## src/rtl/divmmc_ram_arbiter.sv

```systemverilog
// SRAM arbiter for DivMMC ROM/RAM: serves mapped Z80 accesses and HPS download writes
// on one single-port SRAM, with ROM/mapram write protection and the fixed physical map.
module divmmc_ram_arbiter (
  input  logic        clock,
  input  logic        reset,
  input  logic        mapped,
  input  logic        ramcs,
  input  logic [3:0]  page,
  input  logic        mreq,
  input  logic        rd,
  input  logic        wr,
  input  logic [13:0] a,
  input  logic [7:0]  d,
  output logic [7:0]  q,
  input  logic        dl_req,
  input  logic [17:0] dl_addr,
  input  logic [7:0]  dl_data,
  output logic        dl_ack,
  output logic [17:0] mem_addr,
  output logic [7:0]  mem_d,
  input  logic [7:0]  mem_q,
  output logic        mem_we,
  output logic        mem_oe
);

  // state | meaning
  // IDLE  | no access in flight; CPU request wins over download
  // CRD   | CPU read, SRAM output enabled, data sampled at end of clock
  // CRD2  | CPU read data presented on q
  // CWR   | CPU write strobe (suppressed for a[13]=0)
  // CDONE | CPU access served, wait for mreq to rise
  // DW1   | download address/data setup, strobe low
  // DW2   | download write strobe and ack
  typedef enum logic [2:0] {
    S_IDLE, S_CRD, S_CRD2, S_CWR, S_CDONE, S_DW1, S_DW2
  } state_t;

  state_t state, state_nxt;

  logic        cpu_req;
  logic [17:0] cpu_addr;

  logic [7:0]  q_nxt;
  logic [17:0] mem_addr_nxt;
  logic [7:0]  mem_d_nxt;
  logic        mem_we_nxt;
  logic        mem_oe_nxt;
  logic        dl_ack_nxt;

  assign cpu_req  = mapped && !mreq && (!rd || !wr);
  assign cpu_addr = ramcs ? {1'b0, page, a[12:0]} : {5'b10000, a[12:0]};

  always_ff @(posedge clock or negedge reset) begin
    if (!reset) state <= S_IDLE;
    else        state <= state_nxt;
  end

  always_comb begin
    state_nxt = state;
    case (state)
      S_IDLE: begin
        if (cpu_req && !rd)      state_nxt = S_CRD;
        else if (cpu_req && !wr) state_nxt = S_CWR;
        else if (dl_req)         state_nxt = S_DW1;
      end
      S_CRD:   state_nxt = S_CRD2;
      S_CRD2:  state_nxt = S_CDONE;
      S_CWR:   state_nxt = S_CDONE;
      // exit only on mreq so a single CPU cycle never gets a second access
      S_CDONE: if (mreq) state_nxt = S_IDLE;
      S_DW1:   state_nxt = S_DW2;
      S_DW2:   state_nxt = S_IDLE;
      default: state_nxt = S_IDLE;
    endcase
  end

  // Outputs are registered, so they are decoded from the state being entered.
  always_comb begin
    q_nxt        = q;
    mem_addr_nxt = mem_addr;
    mem_d_nxt    = mem_d;
    mem_we_nxt   = 1'b0;
    mem_oe_nxt   = 1'b0;
    dl_ack_nxt   = 1'b0;
    case (state_nxt)
      S_CRD: begin
        mem_oe_nxt   = 1'b1;
        mem_addr_nxt = cpu_addr;
      end
      S_CRD2: q_nxt = mem_q;
      S_CWR: begin
        mem_addr_nxt = cpu_addr;
        mem_d_nxt    = d;
        mem_we_nxt   = a[13];
      end
      S_DW1: begin
        mem_addr_nxt = dl_addr;
        mem_d_nxt    = dl_data;
      end
      S_DW2: begin
        mem_we_nxt = 1'b1;
        dl_ack_nxt = 1'b1;
      end
      default: ;
    endcase
  end

  always_ff @(posedge clock or negedge reset) begin
    if (!reset) begin
      q        <= 8'hFF;
      mem_addr <= 18'h0;
      mem_d    <= 8'h0;
      mem_we   <= 1'b0;
      mem_oe   <= 1'b0;
      dl_ack   <= 1'b0;
    end else begin
      q        <= q_nxt;
      mem_addr <= mem_addr_nxt;
      mem_d    <= mem_d_nxt;
      mem_we   <= mem_we_nxt;
      mem_oe   <= mem_oe_nxt;
      dl_ack   <= dl_ack_nxt;
    end
  end

endmodule

```

## config.mk

```make
export PLATFORM = asap7
export DESIGN_NAME = divmmc_ram_arbiter
export DESIGN_NICKNAME = d
export VERILOG_FILES = /design/src/rtl/divmmc_ram_arbiter.sv
export SDC_FILE = /design/constraint.sdc
export NUM_CORES = 1
export LEC_CHECK = 0
export ABC_AREA = 0
export BUFFER_PORTS_ARGS = -buffer_cell BUFx2_ASAP7_75t_R
export CAP_MARGIN = 30
export CORE_MARGIN = 1
export CORE_UTILIZATION = 35
export CORNER = TC
export DETAILED_ROUTE_END_ITERATION = 12
export HOLD_SLACK_MARGIN = 10.0
export PLACE_DENSITY = 0.69
export SYNTH_ARGS = -nofsm -noshare
export SYNTH_HDL_FRONTEND = slang
export SYNTH_SLANG_ARGS = --single-unit
```

## constraint.sdc

```tcl
# times in ps, capacitances in fF
create_clock -name clock -period 350 [get_ports clock]
set_input_delay 70 -clock clock [delete_from_list [all_inputs] [get_ports clock]]
set_output_delay 70 -clock clock [all_outputs]
set_load 0.5 [all_outputs]
```

After elaboration in Yosys (flattened, before gate mapping):

Cells that the tools add are included.
W data, S select, Z words.

* eq/ne operators: 10
* multiplexer cells: 11
* reductions and logical operators: 13

Operator list (number)
* $pmux W18 S2: 1
* $mux W18: 1
* $pmux W8 S2: 1
* $pmux W3 S5: 1
* $eq A3 B2 Y1 const B: 4
* $eq A3 B3 Y1 const B: 4
* $mux W3: 4
* $eq A3 B1 Y1 const B: 2
* $logic_and A1 B1 Y1: 4
* $reduce_bool A2 Y1: 2
* $reduce_or A2 Y1: 2
* $logic_not A1 Y1: 3
* $logic_not A3 Y1: 1
* $mux W1: 2
* $pmux W1 S2: 1
* $logic_or A1 B1 Y1: 1

* register bits after elaboration: 40
* input bits: 68
* output and inout bits: 37
* logic and storage cells: 41

Logic depth before layout (Yosys ltp):

* word-level depth: 10
* gate-level depth with buffers: 7

Worst setup path before layout:

Ideal clock, no wire load.

* path type: register -> register
* start point: register state[1]
* end point: register mem_addr[10]
* data arrival time: 239.1 ps
* data required time: 330.8 ps
* path slack: 91.7 ps
* stages on the path, launching flop included: 7
* buffers on the path: 2
* clock period less this slack: 258.3 ps
* cell sequence: DFFASRHQNx1 INVx1 AND2x2 BUFx5 BUFx3 OA31x2 OA31x2

* word-level cells in the longest chain between the ends: 7
* elaborated cells on any way between the ends: 18
* classes of those cells: 8 x eq/ne; 6 x mux; 4 x reduce/logical

Ends and longest elaborated chain
* start, declared: RTL line 38 `state_t state, state_nxt;`
* start signal, assigned: RTL line 55 `else state <= state_nxt;`
* $mux W3: RTL line 64 `else if (dl_req) state_nxt = S_DW1;`
* $mux W3: RTL line 63 `else if (cpu_req && !wr) state_nxt = S_CWR;`
* $mux W3: RTL line 62 `if (cpu_req && !rd) state_nxt = S_CRD;`
* $pmux W3 S5 *: RTL line 60 `case (state)`
* $eq A3 B1 Y1 / $eq A3 B2 Y1 (equally long branches): RTL line 85 `case (state_nxt)`
* $reduce_or A2 Y1 (no source line)
* $pmux W18 S2 / $reduce_bool A2 Y1 (equally long branches)
* end signal, assigned: RTL line 118 `mem_addr <= mem_addr_nxt;`
* end, declared: RTL line 19 `output logic [17:0] mem_addr,`

Every way passes the cells marked *; elsewhere a longest branch is shown, timed or not.
A chain may end at the register's enable or synchronous reset.

Worst setup path after layout:

* start point: register state[2]
* end point: register mem_addr[15]

Same word-level chain as after synthesis.

==> impl_metrics.env <==
export IMPL_synthCells=257
export IMPL_r2r_cells=4
export IMPL_cpMaxStageDelayCell="DFFASRHQNx1"
export IMPL_seq_area_frac_synth_pct=38.1
export IMPL_ys_ff_latch=40
export IMPL_grt_max_degree=29
export IMPL_pwr_share_clk_pct=9.9
export IMPL_timing_hold_ws_ps=21.7
export IMPL_clk_latency_ps=57
export IMPL_max_slew_margin_pct=56.1
export IMPL_start_util_pct=35.6
export IMPL_die_w_um=12.7
export IMPL_p_switching_uw=329
export IMPL_reg2reg_from="state[2]"
export IMPL_die_area_sq_um=160
export IMPL_min_path_type="in -> async"
export IMPL_design_area_sq_um=50.6
export IMPL_worstPathArrival_ps=336
export IMPL_place_congestion=0.535
export IMPL_wl_m4_um=57
export IMPL_powerDensity_mw_per_mm2=17400
export IMPL_area_delta_synth_final_pct=27.0
export IMPL_cts_tree="built"
export IMPL_m3WireLength_um=459
export IMPL_r2r_slack_ps=55
export IMPL_fillCellCount=585
export IMPL_grt_use_total_pct=6.74
export IMPL_first_pass_iters=2
export IMPL_grt_pass1_vias=3041
export IMPL_postSynthAreaPerCell_sq_um=0.155
export IMPL_setup_viol=0
export IMPL_fin_cells=470
export IMPL_postRouteAntennaNets=0
export IMPL_slowest_delay_ps=93
export IMPL_cp_end_kind="flip-flop"
export IMPL_combPwrFrac_pct=59.9
export IMPL_r2r_end="mem_addr[15]"
export IMPL_clk_pin_slew_worst_paths_ps=25
export IMPL_io_buffer_count=104
export IMPL_cap_violations=0
export IMPL_synth_cell_types=24
export IMPL_crit_fanout=19
export IMPL_drc=0
export IMPL_diodes=0
export IMPL_max_freq_mhz=3390
export IMPL_ios=105
export IMPL_worstSetupPathType="reg -> reg"
export IMPL_ctsLongestPathBuffers=2
export IMPL_cp_start_kind="flip-flop"
export IMPL_dpl_cell_count=462
export IMPL_fin_setup_tns_ps=0
export IMPL_mostFrequentLayoutCell="BUFx2"
export IMPL_timing_critical_path_mode_cell="OA31x2"
export IMPL_pwr_share_seq_pct=30.2
export IMPL_leakage_nw=30.6
export IMPL_cts_setup_buffers=0
export IMPL_cts_root_buf="BUFx4"
export IMPL_min_period_ps=295
export IMPL_wl_m2_um=293
export IMPL_core_rowCount=39
export IMPL_avgViaCountPerCell=6.25
export IMPL_switching_share_pct=37.3
export IMPL_hold_viol=0
export IMPL_htree_levels=2
export IMPL_syn_area_sq_um=39.8
export IMPL_grt_pass1_wl_um=1390
export IMPL_skew_ps=3.28
export IMPL_outcome="complete, no violations"
export IMPL_drt_iter0_markers=44
export IMPL_cts_hold_buf=0
export IMPL_dpl_instance_area_sq_um=49.7
export IMPL_wire_per_inst_um=1.90
export IMPL_die_h_um=12.7
export IMPL_cts_buffers=5
export IMPL_dp_hpwl_um=705
export IMPL_required_ps=390
export IMPL_cts_sinks=40
export IMPL_cts_resized=0
export IMPL_nets=459
export IMPL_grt_overflow_total=0
export IMPL_final_cell_mix="BUFx2 (104), OA31x2 (47), INVx1 (44)"
export IMPL_slew_violations=0
export IMPL_wirelength_um=893
export IMPL_synth_warnings=1
export IMPL_grt_setup_unrepaired="false"
export IMPL_drive_above_1_share_pct=46.9
export IMPL_crit_chain="AND3x1 > OA31x2 > OA31x2 > OA31x2"
export IMPL_core_region_area_sq_um=112
export IMPL_finalCritPeriodShare_pct=84.4
export IMPL_intPower_uw=553
export IMPL_worstMarginPinSlew_ps=140
export IMPL_irDropWorstVdd_mv=5.08
export IMPL_num_vias=2938
worst max path at each step:
stage / startpoint / cells after the start / slack (ps) / endpoint
after floorplan: state[1] / 6 / 92 / mem_addr[10]
after global placement: state[2] / 4 / 64 / mem_addr[13]
after detailed placement: mapped / 5 / 59 / mem_addr[15]
after CTS: state[2] / 4 / 55 / mem_addr[15]
after global routing: state[2] / 4 / 48 / mem_addr[15]
final: state[2] / 4 / 55 / mem_addr[15]
registers in the layout (all words and copies together), names as in the netlist:
register,flops
mem_d,8
q,8
dl_ack,1
state,3
mem_we,1
mem_addr,18
mem_oe,1
power groups by stage:
stage	Clock, mW	Combinational (mW)	Sequential [mW]
3_3_place_gp	0	0.525	0.271
5_1_grt	0.0936	0.557	0.271
2_1_floorplan	0	0.453	0.263
3_5_place_dp	0	0.532	0.271
6_report	0.0875	0.529	0.266
4_1_cts	0.0894	0.533	0.267
metal layers:
layer / global-route usage [%] / up-vias / share of wire, %
M1: - / 1140 / -
M2: 12.5 / 1530 / 33
M3: 14.5 / 181 / 51
M4: 1.94 / 87 / 6.4
M5: 4.03 / 0 / 9.2
M6: 0 / 0 / 0
M7: 0 / - / 0
metrics by stage:
| step | total power, mW | setup slack [ps] | utilization (%) |
|---|---|---|---|
| floorplan | 0.715 | 91.7 | - |
| global placement | 0.796 | 63.8 | 44.4 |
| detailed placement | 0.803 | 58.7 | 44.4 |
| CTS | 0.889 | 54.9 | 45.2 |
| global route | 0.921 | 47.8 | 45.2 |
| finish | 0.883 | 54.8 | 45.2 |
cell usage after synthesis:
master | instances | area (sq um)
OA31x2 | 47 | 10.3
INVx1 | 44 | 1.92
DFFASRHQNx1 | 40 | 15.2
AO21x1 | 35 | 3.06
AND4x1 | 15 | 1.53
AND3x1 | 12 | 1.05
BUFx2 | 10 | 0.729
OA21x2 | 9 | 0.919
NOR2x1 | 8 | 0.700
AND5x1 | 5 | 0.583
AND2x2 | 4 | 0.350
AO31x2 | 4 | 0.933
BUFx3 | 4 | 0.350
NAND2x1 | 4 | 0.350
BUFx6f | 3 | 0.437
OR3x1 | 3 | 0.262
BUFx4f | 2 | 0.233
INVx2 | 2 | 0.117
BUFx12f | 1 | 0.262
BUFx5 | 1 | 0.117
NAND3x1 | 1 | 0.160
NOR3x1 | 1 | 0.160
OA211x2 | 1 | 0.117
TIEHIx1 | 1 | 0.0437
cell type report:
class                           instances  area, sq um  area share [%]
Sequential cell                        40         15.2            30.0
Tap cell                               78         2.27            4.50
Clock buffer                            6        0.714            1.41
Timing Repair Buffer                  109         8.02            15.9
Multi-Input combinational cell        149         20.5            40.4
Tie cell                               40         1.75            3.46
Inverter                               46         2.04            4.04
Clock inverter                          2        0.160           0.317
cells by family after synthesis:
logic type,share of synthesized area (%)
AOI/OAI and AO/OA,38.4
buffers and inverters,10.5
DFF,38.1
and+or+nand+nor,12.9
other,0.110
worst max-delay path, delay by kind of cell, from the launching register on:
family             cells  cell delay, ps
and+or+nand+nor        1              37
DFF                    1              93
AOI/OAI and AO/OA      3             140
Note: power is estimated with default switching activity, not from simulation.
